[src/rtl/stage_pkg.sv]
// Shared defaults and sizing helpers for the elastic buffer and its storage.
package stage_pkg;

  localparam int DATA_WIDTH_DEF = 36;
  localparam int DEPTH_DEF      = 4;

  // Width of an occupancy counter that must represent 0..depth inclusive.
  function automatic int level_width(input int depth);
    return $clog2(depth + 1);
  endfunction

endpackage

[src/rtl/buffer_ram.sv]
// DEPTH x DATA_WIDTH storage: one synchronous write port, one asynchronous read port.
module buffer_ram
  import stage_pkg::*;
#(
  parameter int DATA_WIDTH = DATA_WIDTH_DEF,
  parameter int DEPTH      = DEPTH_DEF,
  localparam int AW        = $clog2(DEPTH)
) (
  input  logic                  clk,
  input  logic                  we,
  input  logic [AW-1:0]         waddr,
  input  logic [DATA_WIDTH-1:0] wdata,
  input  logic [AW-1:0]         raddr,
  output logic [DATA_WIDTH-1:0] rdata
);

  logic [DATA_WIDTH-1:0] mem [DEPTH];

  always_ff @(posedge clk) begin
    if (we) mem[waddr] <= wdata;
  end

  assign rdata = mem[raddr];

endmodule

[src/rtl/elastic_buffer.sv]
// First-word fall-through FIFO with registered head, registered flags and flush.
// Handshake: a word moves on a rising edge when valid && ready; ready never depends on valid.
module elastic_buffer
  import stage_pkg::*;
#(
  parameter int DATA_WIDTH = DATA_WIDTH_DEF,
  parameter int DEPTH      = DEPTH_DEF
) (
  input  logic                          clk,
  input  logic                          rst,
  input  logic                          flush,
  input  logic                          in_valid,
  output logic                          in_ready,
  input  logic [DATA_WIDTH-1:0]         data_in,
  output logic                          out_valid,
  input  logic                          out_ready,
  output logic [DATA_WIDTH-1:0]         data_out,
  output logic [level_width(DEPTH)-1:0] level
);

  localparam int AW = $clog2(DEPTH);
  localparam int LW = level_width(DEPTH);

  logic [AW-1:0]         rd_ptr, wr_ptr, rd_nx, wr_nx;
  logic [LW-1:0]         level_nx;
  logic                  push, pop, head_load;
  logic [DATA_WIDTH-1:0] ram_rdata, head_data;

  assign push = in_valid && in_ready;
  assign pop  = out_valid && out_ready;

  always_comb begin
    rd_nx    = rd_ptr + AW'(pop);
    wr_nx    = wr_ptr + AW'(push);
    level_nx = level;
    case ({push, pop})
      2'b10:   level_nx = level + LW'(1);
      2'b01:   level_nx = level - LW'(1);
      default: level_nx = level;
    endcase
    // Head changes when the old head leaves or the first word lands in an empty buffer.
    head_load = (level_nx != '0) && (pop || (level == '0));
    // The new head may be the word being written this very edge (empty, or one entry streaming).
    head_data = (push && (wr_ptr == rd_nx)) ? data_in : ram_rdata;
  end

  buffer_ram #(
    .DATA_WIDTH (DATA_WIDTH),
    .DEPTH      (DEPTH)
  ) u_ram (
    .clk   (clk),
    .we    (push && rst && !flush),
    .waddr (wr_ptr),
    .wdata (data_in),
    .raddr (rd_nx),
    .rdata (ram_rdata)
  );

  always_ff @(posedge clk) begin
    if (!rst) begin
      rd_ptr    <= '0;
      wr_ptr    <= '0;
      level     <= '0;
      out_valid <= 1'b0;
      in_ready  <= 1'b1;
      data_out  <= '0;
    end else if (flush) begin
      rd_ptr    <= '0;
      wr_ptr    <= '0;
      level     <= '0;
      out_valid <= 1'b0;
      in_ready  <= 1'b1;
    end else begin
      rd_ptr    <= rd_nx;
      wr_ptr    <= wr_nx;
      level     <= level_nx;
      out_valid <= (level_nx != '0);
      in_ready  <= (level_nx != LW'(DEPTH));
      if (head_load) data_out <= head_data;
    end
  end

endmodule
[config.mk]
export PLATFORM = ihp-sg13g2
export DESIGN_NAME = elastic_buffer
export DESIGN_NICKNAME = d
export VERILOG_FILES = /design/src/rtl/stage_pkg.sv /design/src/rtl/buffer_ram.sv /design/src/rtl/elastic_buffer.sv
export SDC_FILE = /design/constraint.sdc
export NUM_CORES = 1
export LEC_CHECK = 0
export BUFFER_PORTS_ARGS = -buffer_cell sg13g2_buf_2
export CAP_MARGIN = 20
export CELL_PAD_IN_SITES_DETAIL_PLACEMENT = 0
export CELL_PAD_IN_SITES_GLOBAL_PLACEMENT = 1
export CORE_UTILIZATION = 52
export CTS_CLUSTER_DIAMETER = 150
export CTS_CLUSTER_SIZE = 7
export DETAILED_ROUTE_END_ITERATION = 6
export PLACE_DENSITY_LB_ADDON = 0.1
export SLEW_MARGIN = 20
export SYNTH_ARGS = -nofsm -noshare
export SYNTH_HDL_FRONTEND = slang
export SYNTH_SLANG_ARGS = --single-unit
export TNS_END_PERCENT = 20
[constraint.sdc]
create_clock -name clk -period 2.9 [get_ports clk]
set_input_delay 0.58 -clock clk [delete_from_list [all_inputs] [get_ports clk]]
set_output_delay 0.58 -clock clk [all_outputs]
set_load 0.02 [all_outputs]
==> results of run 1 <==
==> worst paths after layout <==
path                       to  slack (ps)
max          u_ram.mem[0][24]         950
max reg2reg      data_out[19]         960
min reg2reg  u_ram.mem[2][32]         310
min          u_ram.mem[2][32]         310
==> synth_stat cells (all sizes together) <==
master and count:
nor4 2, or2 3, and2 4, nand2b 2, a221oi 75, nor2 19
nor3 74, nand4 2, xor2 3, and4 1, nor2b 38, dfrbpq 189
a22oi 37, xnor2 7, nand3b 2, nand3 3, a21oi 37, nand2 82
mux2 73, o21ai 184, inv 75, tiehi 1, buf 99, or4 1
==> kinds of logic after synthesis <==
logic type	share of synthesized area, %
AND/OR/NAND/NOR	11.2
XOR/XNOR	0.823
AO/OA/AOI/OAI	19.8
buffers and inverters	8.12
flip-flops	52.5
other	0.0412
multiplexers	7.51
==> worst max-delay path, stage by stage <==
cell and delay [ps]:
buf_2 60, nand2_1 200, nor4_1 650, buf_8 230, buf_2 100, buf_1 210, nand2_1 100, o21ai_1 50
==> area by class of cell <==
cell class | count | area [sq um]
fillers | 1691 | 12000
flip-flops and latches | 189 | 9260
multi-input cells | 649 | 6940
repair buffers | 221 | 1810
clock buffers | 49 | 1500
tie cells | 189 | 1370
inverters | 75 | 408
clock inverters | 3 | 16.3
==> power by group <==
part / switching [W] / total (W) / internal (W)
sequential: 0.0000969 / 0.00397 / 0.00387
combinational: 0.000369 / 0.000654 / 0.000285
clock: 0.000805 / 0.00244 / 0.00164
total: 0.00127 / 0.00706 / 0.00579
==> per-layer routing <==
layer / up-vias / track usage [%] / wire, um
Metal1: 4327 / - / -
Metal2: 3730 / 24.5 / 18400
Metal3: 234 / 16.0 / 15900
Metal4: 7 / 0.119 / 1210
Metal5: - / 0 / 20
==> through the flow <==
| step | power [W] | hold slack [ps] | instances |
|---|---|---|---|
| 4_1_cts | 0.00709 | 315 | 1375 |
| 2_1_floorplan | 0.00443 | 290 | 1201 |
| 6_report | 0.00706 | 313 | 1375 |
| 3_5_place_dp | 0.00464 | 304 | 1323 |
| 5_1_grt | 0.00730 | 325 | 1375 |
| 3_3_place_gp | 0.00462 | 306 | 1322 |
==> state kept, by name, summed over array words and instances, names as in the netlist <==
| register | cells |
|---|---|
| level | 3 |
| out_valid | 1 |
| wr_ptr | 2 |
| u_ram.mem | 144 |
| in_ready | 1 |
| rd_ptr | 2 |
| data_out | 36 |
==> flow_summary.ini, run 1 <==
[placement]
hpwl_um = 27300
place_ws_ps = 548
place.gp.congestion = 0.494
placed_area_sq_um = 19800
portBuffers = 81

[critical_path]
critical_path_peak_fanout = 8
critPathLaunchType = input pin
cp-end-kind = register
path_class = in2reg
reg2reg_from = rd_ptr[1]
r2r_cells = 10
cp.required_ps = 3140
cp_data_arrival_time_ps = 2190
critPathLaunch = in_valid

[die]
die_w_um = 219
boundaryPins = 82
num_rows = 48
nWellTaps = 0
design.core.area_sq_um = 33400
fp.dieArea_sq_um = 48000
dieHeight_um = 219
initial_utilization_pct = 52.9

[pwr]
power.leakage_nw = 871
vdd_drop_max_v = 0.00526
powerDensity_nw_per_um2 = 332

[route]
viasPerCell = 6.03
drtAntennaViolNets = 0
vias = 8298
drc_errors = 0
drt_pass1_iterations = 5
detail_route.wl_per_cell_um = 25.8
drtIter0Drc = 450
finalWirelength_um = 35500

[global_routing]
grt_start_max_net_pins = 17
grt_pass1_wl_um = 56300
antenna_found_initial = 0
grt_pass1_vias = 8543
grt_overflow_total = 0
grt_use_total_pct = 9.95

[clocking]
cts_buffers = 49
cts_tree = built
ctsResizeCount = 0
numClockSinks = 189
cts_root_buf = buf_8
cts_hold_buf = 0
cts_setup_buffers = 0
cts_buffer_depth = 3
path_clk_slew_ps = 30
insertion_delay_ps = 370
h-tree-depth = 5

[timing]
drv_fanout = 1
slew_headroom_pct = 70.9
max_freq_ghz = 0.513
finalCriticalPeriod_ps = 1950
tns_ps = 0
hold_viol_final = 0
clock_skew_ps = 5.10
rsz0062_at_grt = no
setup_viol = 0
slew_viol_final = 0
fin_crit_sh_pct = 67.3
max_slew.worst_pin.slew_ps = 729
fin_ws_ps = 949

[finish]
layout_common_cells = 189 x dfrbpq_1, 189 x tiehi, 184 x o21ai_1
fin_util_pct = 63.9
num_antenna_cells = 0
drive_gt1_share_pct = 10.5
layout.nets = 1415
area_delta_synth_final_pct = 20.8
fin_area_sq_um = 21300

[yosys]
netlist_area_sq_um = 17600
ys_ff_latch = 189
netlist.area_leader.share_pct = 52.5
ys_types = 30
synthTopCellsByArea = dfrbpq_1 52%, o21ai_1 9.5%, mux2_1 7.5%
synth_top_area_cell = dfrbpq_1
post_synth.cell_area_avg_sq_um = 17.4
synth_seq_area_share_pct = 52.5
syn_inst = 1013
ys_warn_count = 1

[worst_hold_path]
hp-class = reg2reg
whs_path_depth = 2
min-delay-start = u_ram.mem[2][32]

[run]
max_cap_violations = 0

[status]
violations = max-fanout violations
outcome = complete, but fails checks
(Power assumes the default switching activity.)
==> run 2: changes to the inputs <==
CORE_UTILIZATION = 49   (was 52)
clock period = 1.9 ns   (was 2.9 ns; I/O delays follow)
==> flow_summary.ini, run 2 (synthesis results as in run 1) <==
[die]
design.core.area_sq_um = 35000
dieHeight_um = 225
boundaryPins = 82
fp.dieArea_sq_um = 50500
die_w_um = 225
initial_utilization_pct = 50.4
num_rows = 49
nWellTaps = 0

[critical_path]
crit_slowest_cell = dfrbpq_1
cp_top_family = buffers and inverters
crit_chain = inv_1, buf_1, buf_1, buf_1, buf_1, nor3_1, o21ai_1, o21ai_1, o21ai_1
critPathLaunchType = register
cp_data_arrival_time_ps = 1950
critical_path_peak_fanout = 8
path_class = reg2reg
cpPeakStageDelay_ps = 250
cp.required_ps = 2140
cpMostUsedCell = buf_1
cp-end-kind = register
cp_num_buf_inv = 5

[timing]
finalCriticalPeriod_ps = 1710
slew_headroom_pct = 90.6
fin_crit_sh_pct = 89.8
slew_viol_final = 0
tns_ps = 0
hold_viol_final = 0
max_slew.worst_pin.slew_ps = 237
rsz0062_at_grt = no
clock_skew_ps = 4.96
setup_viol = 0
drv_fanout = 1
max_freq_ghz = 0.586
hold_ws_ps = 203
fin_ws_ps = 194

[finish]
area_delta_synth_final_pct = 21.7
drive_gt1_share_pct = 12.3
max_flop_register = u_ram.mem
fin_area_sq_um = 21500
num_antenna_cells = 0
layout.nets = 1426
layout_common_cells = 189 x dfrbpq_1, 189 x tiehi, 184 x o21ai_1
reg_top3 = u_ram.mem x144, data_out x36, level x3
largest_reg_flops = 144

[global_routing]
grt_overflow_total = 0
grt_start_max_net_pins = 17
antenna_found_initial = 0
grt_use_total_pct = 9.23
grt_pass1_wl_um = 55400
grt_pass1_vias = 8517

[clocking]
insertion_delay_ps = 370
cts_buffers = 49
cts_setup_buffers = 0
cts_root_buf = buf_8
numClockSinks = 189
cts_buffer_depth = 3
cts_tree = built
cts_hold_buf = 0
path_clk_slew_ps = 30
h-tree-depth = 5
ctsResizeCount = 0

[route]
finalWirelength_um = 34800
vias = 8149
drt_pass1_iterations = 5
viasPerCell = 5.88
drtAntennaViolNets = 0
drc_errors = 0
drtIter0Drc = 392
detail_route.wl_per_cell_um = 25.1

[status]
violations = max-fanout violations
outcome = complete, but fails checks

[run]
max_cap_violations = 0

[pwr]
power.leakage_nw = 969
p_total_w = 0.0108
vdd_drop_max_v = 0.00895
powerDensity_nw_per_um2 = 504

[placement]
placed_area_sq_um = 19900
hpwl_um = 26600
place_ws_ps = 176
portBuffers = 81
place.gp.congestion = 0.481

[worst_hold_path]
hp-class = in2reg
run 2: final timing paths:
check / from / endpoint / slack [ps] / cells after the start
setup reg to reg: rd_ptr[0] / data_out[19] / 190 / 9
hold / removal: data_in[3] / u_ram.mem[0][3] / 200 / 3
hold reg to reg: u_ram.mem[1][1] / u_ram.mem[1][1] / 310 / 1
setup / recovery: rd_ptr[0] / data_out[19] / 190 / 9
run 2: routing by layer:
metal / wire length [um] / up-vias / track usage (%)
Metal2: 17300 / 3658 / 21.1
Metal4: 869 / 0 / 0.182
Metal3: 16600 / 154 / 16.1
Metal1: - / 4337 / -
Metal5: 0 / - / 0
run 2: cell type report:
type	instances	area, sq um
clock buffers	49	1500
inverters	75	408
fillers	1822	13600
repair buffers	232	1960
multi-input cells	649	6940
clock inverters	3	16.3
flip-flops and latches	189	9260
tie cells	189	1370
run 2: power breakdown:
part	switching, W	total, W	internal (W)
clock	0.00125	0.00376	0.00250
sequential	0.000149	0.00605	0.00590
combinational	0.000555	0.000996	0.000441
run 2: metrics by stage:
step / instances / utilization [%]
floorplan: 1201 / -
global placement: 1334 / 56.9
detailed placement: 1334 / 56.9
CTS: 1386 / 61.3
global route: 1386 / 61.3
finish: 1386 / 61.3
run 2: worst min-delay path: cells and delay by family:
kind	cells	cell delay, ps
buffers and inverters	1	80
AO/OA/AOI/OAI	1	40
AND/OR/NAND/NOR	1	40
==> run 3: changes to the inputs <==
CORE_ASPECT_RATIO = 0.7   (was default)
SKIP_LAST_GASP = 1   (was default)
==> flow_summary.ini, run 3 (synthesis results as in run 1) <==
[clocking]
cts_hold_buf = 0
cts_tree = built
cts_buffer_depth = 3
insertion_delay_ps = 380
cts_buffers = 49
cts_setup_buffers = 0
path_clk_slew_ps = 30
numClockSinks = 189
cts_root_buf = buf_8
ctsResizeCount = 0
h-tree-depth = 5

[critical_path]
cp-endpoint = data_out[16]
cp_data_arrival_time_ps = 1990
path_class = reg2reg
cp.required_ps = 2140
reg2reg_slack_ps = 150
rr_endpoint = data_out[16]
critPathLaunch = rd_ptr[0]
reg2reg_from = rd_ptr[0]
cp-end-kind = register
critPathLaunchType = register
critical_path_peak_fanout = 8
r2r_cells = 8

[timing]
slew_headroom_pct = 90.1
max_freq_ghz = 0.571
drv_fanout = 1
setup_viol = 0
finalCriticalPeriod_ps = 1750
hold_viol_final = 0
rsz0062_at_grt = no
max_slew.worst_pin.slew_ps = 248
fin_crit_sh_pct = 92.2
clock_skew_ps = 5.93
tns_ps = 0
slew_viol_final = 0

[die]
num_rows = 41
fp.dieArea_sq_um = 50700
initial_utilization_pct = 50.3
nWellTaps = 0
boundaryPins = 82
die_w_um = 262
dieHeight_um = 194
design.core.area_sq_um = 35000

[route]
vias = 8164
drt_pass1_iterations = 4
detailroute.wirelength.metal4_um = 801
drtIter0Drc = 472
wl_metal3_um = 18400
wl_metal2_um = 17200
detail_route.wl_per_cell_um = 26.3
drtAntennaViolNets = 0
finalWirelength_um = 36400
drc_errors = 0
viasPerCell = 5.89

[placement]
hpwl_um = 27900
place.gp.congestion = 0.492
placed_area_sq_um = 20000
portBuffers = 81

[finish]
reg_top3 = u_ram.mem x144, data_out x36, level x3
num_antenna_cells = 0
largest_reg_flops = 144
drive_gt1_share_pct = 12.0
max_flop_register = u_ram.mem
layout_common_cells = 189 x dfrbpq_1, 189 x tiehi, 184 x o21ai_1
layout.nets = 1427
area_delta_synth_final_pct = 22.0
fin_area_sq_um = 21500

[global_routing]
grt_pass1_wl_um = 57200
antenna_found_initial = 0
grt_overflow_total = 0
grt_use_total_pct = 9.64
grt_pass1_vias = 8591
grt_start_max_net_pins = 17

[pwr]
powerDensity_nw_per_um2 = 502
vdd_drop_max_v = 0.0123
power.leakage_nw = 962

[status]
violations = max-fanout violations
outcome = complete, but fails checks

[worst_hold_path]
hp-class = in2reg

[run]
max_cap_violations = 0
## run 3: routing by layer
layer   vias up  global-route usage [%]  share of wire, %
Metal2     3670                    21.1                47
Metal1     4331                       -                 -
Metal3      163                    17.7                51
Metal5        -                       0                 0
Metal4        0                  0.0703               2.2
## run 3: critical path, cell delays in order (launching register included)
cell,delay (ps)
dfrbpq_1,270
inv_1,200
or4_1,240
and4_1,110
nor4_2,210
buf_1,240
buf_2,200
a22oi_1,90
o21ai_1,50
## run 3: worst min-delay path by stage
stage,slack [ps],cells past startpoint,end,start
floorplan,290,2,u_ram.mem[0][0],u_ram.mem[0][0]
global placement,310,1,u_ram.mem[1][7],u_ram.mem[1][7]
detailed placement,310,1,u_ram.mem[1][16],u_ram.mem[1][16]
CTS,180,3,u_ram.mem[2][32],data_in[32]
global route,180,3,u_ram.mem[2][32],data_in[32]
finish,200,3,u_ram.mem[2][32],data_in[32]
## run 3: cell type report
cell class	count	area, sq um
clock buffers	49	1500
clock inverters	3	16.3
fillers	1837	13500
inverters	75	408
multi-input cells	649	6940
flip-flops and latches	189	9260
tie cells	189	1370
repair buffers	233	2020
## run 3: per-stage QoR
| step | util [%] | setup WS, ps | hold slack (ps) | power (W) | std cells |
|---|---|---|---|---|---|
| after floorplan | - | 511 | 290 | 0.00676 | 1201 |
| after global placement | 57.1 | 172 | 306 | 0.00708 | 1335 |
| after detailed placement | 57.1 | 126 | 307 | 0.00710 | 1335 |
| after CTS | 61.4 | 179 | 177 | 0.0108 | 1387 |
| after global routing | 61.4 | 32.1 | 177 | 0.0112 | 1387 |
| final | 61.4 | 149 | 198 | 0.0108 | 1387 |
## run 3: power by group
group          switching (W)  internal (W)  total (W)
clock                0.00124       0.00250    0.00374
combinational       0.000563      0.000443    0.00101
sequential          0.000155       0.00591    0.00606
total                0.00195       0.00885     0.0108
